`config.mk`:
```
export PLATFORM = asap7
export DESIGN_NAME = hazard_unit
export DESIGN_NICKNAME = d
export VERILOG_FILES = /design/src/rtl/hazard_unit.sv
export SDC_FILE = /design/constraint.sdc
export NUM_CORES = 1
export LEC_CHECK = 0
export ABC_AREA = 1
export BUFFER_PORTS_ARGS = -buffer_cell BUFx2_ASAP7_75t_R
export CORE_MARGIN = 2.5
export CORE_UTILIZATION = 50
export CORNER = BC
export CTS_CLUSTER_SIZE = 25
export DETAILED_ROUTE_END_ITERATION = 7
export GPL_ROUTABILITY_DRIVEN = 0
export GPL_TIMING_DRIVEN = 0
export PLACE_DENSITY = 0.76
export SLEW_MARGIN = 30
export SYNTH_ARGS = -nofsm -noshare
export SYNTH_HDL_FRONTEND = slang
export SYNTH_SLANG_ARGS = --single-unit
export TNS_END_PERCENT = 1
```
`constraint.sdc`:
```
# times in ps, capacitances in fF
create_clock -name clk -period 284 [get_ports clk]
set_clock_uncertainty 20 [all_clocks]
set_input_delay 56.8 -clock clk [delete_from_list [all_inputs] [get_ports clk]]
set_output_delay 56.8 -clock clk [all_outputs]
set_load 1 [all_outputs]
```
`src/rtl/hazard_unit.sv`:
```
// hazard_unit: RV32I 5-stage pipeline hold/squash control, EX forwarding select,
// and data-memory wait FSM with sticky timeout error and saturating stall counter.
module hazard_unit #(
    parameter int MEM_TIMEOUT = 64,
    parameter int CNT_W       = 16
) (
    input  logic             clk,
    input  logic             rst_n,
    input  logic [4:0]       rs1_ID,
    input  logic [4:0]       rs2_ID,
    input  logic [4:0]       rs1_EX,
    input  logic [4:0]       rs2_EX,
    input  logic [4:0]       reg_dest_EX,
    input  logic [4:0]       reg_dest_MEM,
    input  logic [4:0]       reg_dest_WB,
    input  logic             reg_write_EX,
    input  logic             reg_write_MEM,
    input  logic             reg_write_WB,
    input  logic             mem_read_EX,
    input  logic             br_taken_EX,
    input  logic             mem_req_MEM,
    input  logic             mem_ready,
    output logic             bubbleF,
    output logic             bubbleD,
    output logic             bubbleE,
    output logic             bubbleM,
    output logic             bubbleW,
    output logic             flushD,
    output logic             flushE,
    output logic             flushM,
    output logic             flushW,
    output logic [1:0]       fwd_rs1_EX,
    output logic [1:0]       fwd_rs2_EX,
    output logic             mem_err,
    output logic [CNT_W-1:0] stall_count
);
    localparam int WC_W = $clog2(MEM_TIMEOUT + 1);

    typedef enum logic [1:0] {RUN, WAIT, ERR} state_t;

    state_t           r_state;
    logic [WC_W-1:0]  r_wait_cnt;
    logic             r_mem_err;
    logic [CNT_W-1:0] r_stall_count;

    logic w_mem_stall;
    logic w_load_use;
    logic w_branch;
    logic w_lu;
    logic w_mem_fwd1, w_wb_fwd1, w_mem_fwd2, w_wb_fwd2;

    assign w_mem_stall = (r_state == RUN && mem_req_MEM && !mem_ready)
                      || (r_state == WAIT && !mem_ready)
                      || (r_state == ERR);
    assign w_load_use  = mem_read_EX && reg_write_EX && reg_dest_EX != 5'd0
                      && (reg_dest_EX == rs1_ID || reg_dest_EX == rs2_ID);
    // One condition per cycle: memory stall, then branch, then load-use.
    assign w_branch    = !w_mem_stall && br_taken_EX;
    assign w_lu        = !w_mem_stall && !br_taken_EX && w_load_use;

    assign bubbleF = rst_n && (w_mem_stall || w_lu);
    assign bubbleD = rst_n && (w_mem_stall || w_lu);
    assign bubbleE = rst_n && w_mem_stall;
    assign bubbleM = rst_n && w_mem_stall;
    assign bubbleW = 1'b0;
    assign flushD  = !rst_n || w_branch;
    assign flushE  = !rst_n || w_branch || w_lu;
    assign flushM  = !rst_n;
    assign flushW  = !rst_n || w_mem_stall;

    assign w_mem_fwd1 = reg_write_MEM && reg_dest_MEM != 5'd0 && reg_dest_MEM == rs1_EX;
    assign w_wb_fwd1  = reg_write_WB && reg_dest_WB != 5'd0 && reg_dest_WB == rs1_EX;
    assign w_mem_fwd2 = reg_write_MEM && reg_dest_MEM != 5'd0 && reg_dest_MEM == rs2_EX;
    assign w_wb_fwd2  = reg_write_WB && reg_dest_WB != 5'd0 && reg_dest_WB == rs2_EX;

    assign fwd_rs1_EX = !rst_n ? 2'b00 : w_mem_fwd1 ? 2'b01 : w_wb_fwd1 ? 2'b10 : 2'b00;
    assign fwd_rs2_EX = !rst_n ? 2'b00 : w_mem_fwd2 ? 2'b01 : w_wb_fwd2 ? 2'b10 : 2'b00;

    assign mem_err     = r_mem_err;
    assign stall_count = r_stall_count;

    always_ff @(posedge clk or negedge rst_n) begin
        if (!rst_n) begin
            r_state       <= RUN;
            r_wait_cnt    <= '0;
            r_mem_err     <= 1'b0;
            r_stall_count <= '0;
        end else begin
            if (bubbleF && r_stall_count != {CNT_W{1'b1}})
                r_stall_count <= r_stall_count + 1'b1;
            case (r_state)
                RUN: if (mem_req_MEM && !mem_ready) begin
                    r_state    <= WAIT;
                    r_wait_cnt <= WC_W'(1);
                end
                WAIT: if (mem_ready) begin
                    r_state <= RUN;
                end else if (r_wait_cnt == WC_W'(MEM_TIMEOUT)) begin
                    r_state   <= ERR;
                    r_mem_err <= 1'b1;
                end else begin
                    r_wait_cnt <= r_wait_cnt + 1'b1;
                end
                ERR: r_state <= ERR;
                default: r_state <= RUN;
            endcase
        end
    end
endmodule

```
Word-level counts from Yosys, hierarchy flattened
Index checks and enable logic that the tools add are counted.
W data, S select, Z words.
{"block": "word_totals", "register_bits": 26, "input_bits": 44, "out_inout_bits": 30, "elab_cells": 73}
{"block": "op_classes", "add_sub_neg": 2, "eq_ne": 14, "muxes": 14, "bitwise_logic": 1, "n_reduce_logical": 38}
{"op": "$eq A5 B5 Y1", "n": 6}
{"op": "$mux W7", "n": 3}
{"op": "$logic_and A1 B1 Y1", "n": 19}
{"op": "$mux W2", "n": 9}
{"op": "$add A16 B1 Y16 const B", "n": 1}
{"op": "$ne A16 B16 Y1 const B", "n": 1}
{"op": "$reduce_bool A5 Y1", "n": 3}
{"op": "$pmux W7 S2", "n": 1}
{"op": "$add A7 B1 Y7 const B", "n": 1}
{"op": "$eq A7 B7 Y1 const B", "n": 1}
{"op": "$logic_or A1 B1 Y1", "n": 7}
{"op": "$pmux W2 S3", "n": 1}
{"op": "$logic_not A1 Y1", "n": 4}
{"op": "$ne A2 B2 Y1 const B", "n": 2}
{"op": "$reduce_and A4 Y1", "n": 1}
{"op": "$ne A3 B2 Y1 const B", "n": 1}
{"op": "$reduce_and A3 Y1", "n": 1}
{"op": "$eq A2 B1 Y1 const B", "n": 1}
{"op": "$eq A2 B2 Y1 const B", "n": 1}
{"op": "$logic_not A2 Y1", "n": 1}
{"op": "$ne A2 B1 Y1 const B", "n": 1}
{"op": "$reduce_and A2 Y1", "n": 1}
{"op": "$reduce_bool A2 Y1", "n": 1}
{"op": "$not A1 Y1", "n": 1}

Longest topological paths before layout
Gate-level depths: netlist of the first run.
{"block": "depth", "word_depth": 11, "depth_mapped": 12, "depth_no_buf": 10}

Worst setup path after synthesis of the first run
Ideal clock, no wire load.
{"block": "synth_timing", "kind": "register to output", "start": "register r_state[1]", "end": "output port bubbleF", "t_arrival_ps": 201.9, "required_time_ps": 207.2, "slack_ps": 5.3, "path_stages_with_launch": 11, "path_buffers": 3, "cell_sequence": "DFFASRHQNx1 -> INVx2 -> NOR2x1 -> AOI21x1 -> NAND2x1 -> NOR2x1 -> OAI21x1 -> AOI21x1 -> BUFx6f -> BUFx12f -> BUFx2"}
{"block": "synth_between", "elab_chain_cells": 10, "word_cells_on_any_way": 13, "classes_between": "2 x eq/ne; 11 x reduce/logical"}
{"element": "from (decl)", "line": "41", "source": "state_t r_state;"}
{"element": "from (signal assigned)", "line": "84", "source": "r_state <= RUN;"}
{"element": "from (signal assigned)", "line": "93", "source": "r_state <= WAIT;"}
{"element": "from (signal assigned)", "line": "97", "source": "r_state <= RUN;"}
{"element": "$logic_not A2 Y1", "line": "52", "source": "assign w_mem_stall = (r_state == RUN && mem_req_MEM && !mem_ready)"}
{"element": "$logic_and A1 B1 Y1 (2 in series)", "line": "52"}
{"element": "$logic_or A1 B1 Y1", "line": "53", "source": "|| (r_state == WAIT && !mem_ready)"}
{"element": "$logic_or A1 B1 Y1 *", "line": "54", "source": "|| (r_state == ERR);"}
{"element": "$logic_not A1 Y1", "line": "59", "source": "assign w_lu = !w_mem_stall && !br_taken_EX && w_load_use;"}
{"element": "$logic_and A1 B1 Y1 (2 in series)", "line": "59"}
{"element": "$logic_or A1 B1 Y1 *"}
{"element": "$logic_and A1 B1 Y1 *"}
{"element": "to (decl)", "line": "23", "source": "output logic bubbleF,"}
Mark *: on every way between the ends. The rest lies on a longest branch, timed or not.

Worst setup path in the final report of the first run
{"block": "layout_timing", "start": "register r_state[0]", "end": "output port bubbleF"}
{"block": "layout_between", "elab_chain_cells": 10, "word_cells_on_any_way": 13, "classes_between": "2 x eq/ne; 11 x reduce/logical"}
{"element": "$logic_not A2 Y1", "line": "52"}
{"element": "$logic_and A1 B1 Y1 (2 in series)", "line": "52"}
{"element": "$logic_or A1 B1 Y1", "line": "53"}
{"element": "$logic_or A1 B1 Y1 *", "line": "54"}
{"element": "$logic_not A1 Y1", "line": "59"}
{"element": "$logic_and A1 B1 Y1 (2 in series)", "line": "59"}
{"element": "$logic_or A1 B1 Y1 *", "line": "61", "source": "assign bubbleF = rst_n && (w_mem_stall || w_lu);"}
{"element": "$logic_and A1 B1 Y1 *", "line": "61"}
Marked as above.

==> metrics.md, run 1 <==
| Metric | Value |
|---|---|
| Outcome | finished with violations |
| Violated checks | setup timing |
| CP Buf/Inv Count | 5 |
| Area Overhead vs Synth | 23.5% |
| CTS tree | built |
| R2r startpoint | r_state[0] |
| Most frequent cells in the layout | 81 x BUFx2, 33 x XOR2x2, 29 x INVx1, 29 x NAND2x1 |
| Depth of the CTS H-tree | 1 |
| Setup violators final | 2 |
| IO buf count | 72 |
| Power per cell area | 8050 mW/mm2 |
| Final net count | 445 |
| Pins Over Slew Limit | 0 |
| Vias in the first global route | 2637 |
| Non-Filler Instances | 463 |
| Vias/cell | 5.77 |
| Final instance area | 49.8 um2 |
| Drt total wl | 812 um |
| First drt pass iteration count | 3 |
| Main flop type after synthesis | DFFASRHQNx1 |
| DRT antenna net count | 0 |
| DIE HEIGHT | 14.0 um |
| ANT cells | 0 |
| WS Path Type | reg -> out |
| Row count | 32 |
| Max Cap Viol | 0 |
| Period utilization | 1.04 |
| CP endpoint kind | output pin |
| Slew Limit Headroom | 0.811 |
| Grt ovf | 0 |
| Clock Sinks | 26 |
| Largest net degree at the start of global routing | 28 |
| Min Tclk post-route | 295 ps |
| Avg Inst Size Synth | 0.140 um2 |
| Initial core utilization | 0.524 |
| Post-synth ARST share | 1.00 |
| Die ar. | 195 um2 |
| Mapped Cells | 288 |
| Worst hold slack | 0.842 ps |
| Critical Path RT | 207 ps |
| Final worst slack | -10.9 ps |
| Layout cell share with drive strength beyond 1 | 0.479 |
| Post-synthesis adder-cell area fraction | 0 |
| Max Fclk | 3.39 GHz |
| Setup TNS Final | -14.2 ps |
| WP data arrival | 218 ps |
| CTS buffer count | 3 |
| Clock tree buffer depth | 2 |
| CP cell instances | BUFx6f -> NAND2x1 -> NOR2x1 -> INVx2 -> NAND2x1 -> NOR2x1 -> OAI21x1 -> AOI21x1 -> BUFx10 -> BUFx2 -> BUFx2 |
| DRC violations left | 0 |
| Synth Cell Area | 40.3 um2 |
| Clock transition at path regs | 32 ps |
| Slowest CP cell | DFFASRHQNx1 |
| Routed length per placed instance | 1.75 um |
| Core ar. | 77.0 um2 |
| Total number of vias | 2672 |
| Root Buffer Master | BUFx2 |
| Crit-path max cell delay | 47 ps |
| RSZ-0062 raised after global routing | yes |
| Synth Register Bits | 26 |
| Top Family by Delay on Critical Path | buffers and inverters |
| Seq/Total Area, Yosys | 0.244 |
| CP startpoint | r_state[0] |
| Largest family of logic cells by synthesized area | simple AND/OR/NAND/NOR gates |
| Worst-Skew Late Latency | 37 ps |
| Post-layout util | 0.647 |
| Startpoint Class | flip-flop |
| Total Power | 0.401 mW |
| Simple-Gate Fraction of Synth Area | 0.360 |
| Ys Warns | 1 |
| Dpl hpwl | 685 um |
| Tightest Hold Check Type | in -> async |
| Largest fanout on the critical path | 5 |
| DP Worst Slack | -38.3 ps |
| Compound-Gate Fraction of Synth Area | 0.131 |
| DR iter-0 viols | 30 |
| Xor and xnor area share after synthesis | 0.179 |
| Pleak | 30.4 nW |
| Most common cell after layout, fill and taps aside | BUFx2 |
| Placement Cell Area | 48.5 um2 |
| Top Ports | 74 |
| First-pass GRT wire length | 1280 um |
| Worst VDD drop | 0.00291 V |
| Final Hold Fails | 0 |
| Slew at the pin closest to its max-slew limit | 60.4 ps |
| GRT Resource Usage Total | 0.0501 |
| Synth unique cells | 31 |
| Placed Instances | 449 |
| FILL cells | 415 |
| Die width | 14.0 um |
==> Yosys cell counts, types with 2 or more instances <==
cell | instances | area, um2
XOR2x2 | 33 | 5.29
INVx1 | 29 | 1.27
NAND2x1 | 29 | 2.54
NOR2x1 | 29 | 2.54
OAI21x1 | 28 | 3.27
DFFASRHQNx1 | 26 | 9.86
NAND2x2 | 14 | 2.04
XNOR2x2 | 12 | 1.92
NAND3x2 | 11 | 3.21
AO21x1 | 9 | 0.787
INVx2 | 9 | 0.525
AOI21x1 | 8 | 0.933
NAND3x1 | 7 | 1.12
AND2x2 | 5 | 0.437
NOR2x2 | 5 | 0.729
OR4x1 | 5 | 0.510
AND3x1 | 4 | 0.350
BUFx2 | 4 | 0.292
OR5x1 | 4 | 0.467
BUFx6f | 3 | 0.437
BUFx12f | 2 | 0.525
NOR3x1 | 2 | 0.321
OR2x2 | 2 | 0.175
==> report_power, final <==
group / internal (mW) / switching [mW] / leakage [nW] / total (mW)
clock: 0.0146 / 0.0395 / 0.130 / 0.0541
sequential: 0.110 / 0.0255 / 2.70 / 0.135
combinational: 0.104 / 0.107 / 27.5 / 0.211
total: 0.229 / 0.172 / 30.4 / 0.401
==> path summary, 6_finish.rpt <==
check / slack, ps / depth (start not counted) / endpoint
setup / recovery: -11 / 11 / bubbleF
hold / removal: 0.8 / 1 / stall_count[13]
setup reg to reg: 13 / 13 / stall_count[6]
hold reg to reg: 19 / 1 / mem_err
max in group asynchronous: 205 / 2 / r_wait_cnt[4]
min in group clk: 19 / 1 / mem_err
==> flip-flops by register name, summed over array words and instances, names as in the netlist <==
| name | cells |
|---|---|
| mem_err | 1 |
| stall_count | 16 |
| r_state | 2 |
| r_wait_cnt | 7 |
==> kinds of logic after synthesis <==
logic type / Yosys count
AOI/OAI and AO/OA: 47
xor gates and xnor gates: 45
buffers and inverters: 50
DFF: 26
other: 2
and+or+nand+nor: 118
==> metal layers <==
metal,wire length [um],vias up,share of wire,GRT usage
M1,-,1094,-,-
M2,272,1405,0.33,0.0953
M3,376,143,0.46,0.0954
M4,136,30,0.17,0.0427
M5,27,0,0.033,0.0120
M6,0,0,0,0
M7,0,-,0,0
==> layout make-up <==
| type | instances | area (um2) | area share |
|---|---|---|---|
| multi-input cells | 210 | 27.1 | 0.543 |
| flip-flops and latches | 26 | 9.86 | 0.198 |
| repair buffers | 84 | 6.42 | 0.129 |
| inverters | 40 | 2.03 | 0.0407 |
| well taps | 64 | 1.87 | 0.0375 |
| tie cells | 27 | 1.18 | 0.0237 |
| plain buffers | 9 | 1.17 | 0.0234 |
| clock buffers | 3 | 0.219 | 0.00439 |
==> timing repair <==
item                                   4_1_cts  5_1_grt
endpoints found under the hold margin        0        3
resized for setup                            3        2
cloned                                       0        0
setup buffers                                7        2
hold buffers                                 0        3
setup endpoints to repair                    3       13
pin swaps                                    5        0
No activity file was read; power rests on OpenSTA's default activity.
==> run 2, diff against run 1 <==
--- a/config.mk
+++ b/config.mk
@@ -5,7 +5,6 @@
 export SDC_FILE = /design/constraint.sdc
 export NUM_CORES = 1
 export LEC_CHECK = 0
-export ABC_AREA = 1
 export BUFFER_PORTS_ARGS = -buffer_cell BUFx2_ASAP7_75t_R
 export CORE_MARGIN = 2.5
 export CORE_UTILIZATION = 50
@@ -14,7 +13,7 @@
 export DETAILED_ROUTE_END_ITERATION = 7
 export GPL_ROUTABILITY_DRIVEN = 0
 export GPL_TIMING_DRIVEN = 0
-export PLACE_DENSITY = 0.76
+export PLACE_DENSITY = 0.8
 export SLEW_MARGIN = 30
 export SYNTH_ARGS = -nofsm -noshare
 export SYNTH_HDL_FRONTEND = slang
==> run 2 against run 1 <==
Compared with the run above: the run now ends clean; register-to-register slack better by 11 ps; die area down 21%; via count down 22%; clock power up 11%; sequential cell count unchanged; count of clock-buffer cells in the layout unchanged; total power up 2.9%; worst setup slack better by 18 ps; critical path type unchanged; largest cell class unchanged; largest power group unchanged; highest routed layer unchanged.
==> metrics.md, run 2 <==
| Metric | Value |
|---|---|
| Outcome | finished clean |
| Synth unique cells | 28 (-9.7%) |
| Clock transition at path regs | 34 ps (+3 ps) |
| Max Cap Viol | 0 (unchanged) |
| Stages on worst setup path | 5 (-6) |
| CP startpoint | r_state[1] |
| Drt total wl | 661 um (-19%) |
| Slowest CP cell | DFFASRHQNx1 |
| Worst-Skew Late Latency | 38 ps (about the same) |
| Power per cell area | 11600 mW/mm2 (+44%) |
| FILL cells | 293 (-29%) |
| Depth of the CTS H-tree | 1 (unchanged) |
| ANT cells | 0 (unchanged) |
| Pleak | 21.3 nW (-30%) |
| DIE HEIGHT | 12.4 um (-11%) |
| CTS tree | built |
| Final net count | 341 (-23%) |
| Top Ports | 74 (unchanged) |
| Total number of vias | 2075 (-22%) |
| Max reg flops | 16 (unchanged) |
| Simple-Gate Fraction of Synth Area | 0.245 (-0.115) |
| Top post-synthesis cells by area | DFFASRHQNx1 36%, XNOR2x2 21%, INVx1 4.6% |
| Top Family by Delay on Critical Path | compound AO/OA/AOI/OAI gates |
| Hold_buf cts | 0 (unchanged) |
| RSZ-0062 raised after global routing | no |
| Post-synthesis adder-cell area fraction | 0 (unchanged) |
| CP Capture Point | bubbleF |
| Max Fclk | 3.62 GHz (+6.7%) |
| Non-Filler Instances | 348 (-25%) |
| Pins Over Slew Limit | 0 (unchanged) |
| Most common cell after layout, fill and taps aside | BUFx2 |
| Most common cell in the netlist | XNOR2x2 |
| Post-synth ARST share | 1.00 (unchanged) |
| Reg-to-reg slack, setup | 24 ps (+11 ps) |
| Post-route M2 wirelength | 240 um (-12%) |
| Compound-Gate Fraction of Synth Area | 0.0720 (-0.0586) |
| Largest net degree at the start of global routing | 34 (+21%) |
| Dpl hpwl | 578 um (-16%) |
| Row count | 26 (-19%) |
| Die width | 12.4 um (-11%) |
| Min Tclk post-route | 277 ps (-18.4 ps) |
| M3 routed WL | 276 um (-27%) |
| Tightest Hold Check Type | in -> async |
| Vias/cell | 5.96 (+3.3%) |
| Synth Register Bits | 26 (unchanged) |
| Worst R2R Path Depth | 7 (-6) |
| Setup TNS Final | 0 ps (+14.2 ps) |
| RR Endpoint | stall_count[6] |
| WS Path Type | reg -> out |
| Area Overhead vs Synth | 29.9% |
| Clock tree buffer depth | 2 (unchanged) |
| Most frequent cells in the layout | 78 x BUFx2, 36 x XNOR2x2, 28 x INVx1, 26 x DFFASRHQNx1, 26 x TIEHIx1 |
| Largest family of logic cells by synthesized area | XOR/XNOR gates |
| Main flop type after synthesis | DFFASRHQNx1 |
| Seq/Total Area, Yosys | 0.360 (+0.116) |
| R2r startpoint | stall_count[2] |
| Setup violators final | 0 (-2) |
| Slew at the pin closest to its max-slew limit | 110 ps (+49.1 ps) |
| Routed wl M4 | 115 um (-15%) |
| Layout cell share with drive strength beyond 1 | 0.483 (+0.00441) |
| Critical Path RT | 207 ps (about the same) |
| Period utilization | 0.974 (-0.0647) |
| Avg Inst Size Synth | 0.140 um2 (+0.17%) |
| WP data arrival | 200 ps (-18 ps) |
| DRT antenna net count | 0 (unchanged) |
| Xor and xnor area share after synthesis | 0.255 (+0.0758) |
| CTS buffer count | 3 (unchanged) |
| Highest routed layer | M5 |
| DR iter-0 viols | 17 (-43%) |
| Slew Limit Headroom | 0.658 (-0.154) |
| Final Hold Fails | 0 (unchanged) |
| Mapped Cells | 195 (-32%) |
| Root Buffer Master | BUFx2 |
| Vias in the first global route | 1997 (-24%) |
| Placed Instances | 344 (-23%) |
| Grt ovf | 0 (unchanged) |
| Ys Warns | 1 (unchanged) |
| Initial core utilization | 0.531 (+0.00668) |
| DRC violations left | 0 (unchanged) |
| CP dominant cell by count | BUFx2 |
| Clock Sinks | 26 (unchanged) |
| GRT Resource Usage Total | 0.0509 (+0.000791) |
| Synth Cell Area | 27.4 um2 (-32%) |
| IO buf count | 72 (unchanged) |
| Startpoint Class | flip-flop |
| CP endpoint kind | output pin |
| Routed length per placed instance | 1.90 um (+8.3%) |
| First-pass GRT wire length | 1010 um (-21%) |
| First drt pass iteration count | 2 (-1) |
| CP cell instances | OA211x2 -> OR2x2 -> OA21x2 -> BUFx2 -> BUFx2 |
| Die ar. | 154 um2 (-21%) |
| Post-synth top area share | 0.360 (+0.116) |
| Area leader, netlist | DFFASRHQNx1 |
| Worst VDD drop | 0.00321 V (+10%) |
| Largest fanout on the critical path | 5 (unchanged) |
| Core ar. | 51.6 um2 (-33%) |
| Crit-path max cell delay | 52 ps (+6 ps) |
| CP Buf/Inv Count | 2 (-3) |
| Most frequent cells after synthesis | 36 x XNOR2x2, 29 x INVx1, 26 x DFFASRHQNx1 |
[run 2: per-stage QoR]
step | cell area [um2] | setup slack (ps) | power, mW | hold WS [ps] | util
3_3_place_gp | 35.2 | 2.00 | 0.353 | 21.9 | 0.683
2_1_floorplan | 28.4 | 36.1 | 0.297 | 19.9 | -
6_report | 35.5 | 7.49 | 0.413 | 8.77 | 0.689
3_5_place_dp | 35.2 | 0.908 | 0.357 | 21.8 | 0.683
4_1_cts | 35.5 | 5.40 | 0.415 | 10.7 | 0.689
5_1_grt | 35.5 | 0.213 | 0.429 | 9.21 | 0.689
[run 2: cell families (layout without fill, tap and decap cells)]
kind of cell              after synthesis  after routing
AOI/OAI and AO/OA                      19             19
xor gates and xnor gates               43             43
buffers and inverters                  35            111
DFF                                    26             26
other                                   2             27
and+or+nand+nor                        70             70
[run 2: timing repair]
action | CTS | global route
setup buffers | 1 | 0
endpoints found under the setup margin | 1 | 0
resized for setup | 1 | 0
[run 2: how the worst min path moves through the flow]
stage / cells after the start / slack (ps) / end
after floorplan: 0 / 20 / mem_err
after global placement: 1 / 22 / stall_count[13]
after detailed placement: 1 / 22 / stall_count[13]
after CTS: 1 / 11 / stall_count[9]
after global routing: 1 / 9 / stall_count[9]
final: 1 / 9 / stall_count[9]
[run 2: where the power goes]
part / leakage (nW) / total (mW) / switching, mW / internal, mW
clock network: 0.179 / 0.0600 / 0.0433 / 0.0167
registers: 2.97 / 0.173 / 0.0283 / 0.145
logic: 18.1 / 0.179 / 0.0824 / 0.0971
[run 2: worst register-to-register path, stage by stage, from the launching register on]
cell	delay (ps)
DFFASRHQNx1	57
OR5x1	43
OR5x1	39
OR3x1	23
AND4x2	19
BUFx6f	20
AND3x2	20
XNOR2x1	9
[run 2: cell type report]
cell class,instances,area [um2],share of cell area
Clock inverter,1,0.0729,0.00205
Timing Repair Buffer,73,5.34,0.150
Tap cell,52,1.52,0.0427
Tie cell,27,1.18,0.0332
Multi-Input combinational cell,132,15.6,0.440
Clock buffer,3,0.219,0.00616
Buffer,4,0.365,0.0103
Sequential cell,26,9.86,0.277
Inverter,30,1.34,0.0378
[run 2: per-layer routing]
metal,up-vias,GRT usage
M1,817,-
M2,1101,0.102
M3,137,0.0946
M4,20,0.0382
M5,0,0.0155
M6,0,0
M7,-,0
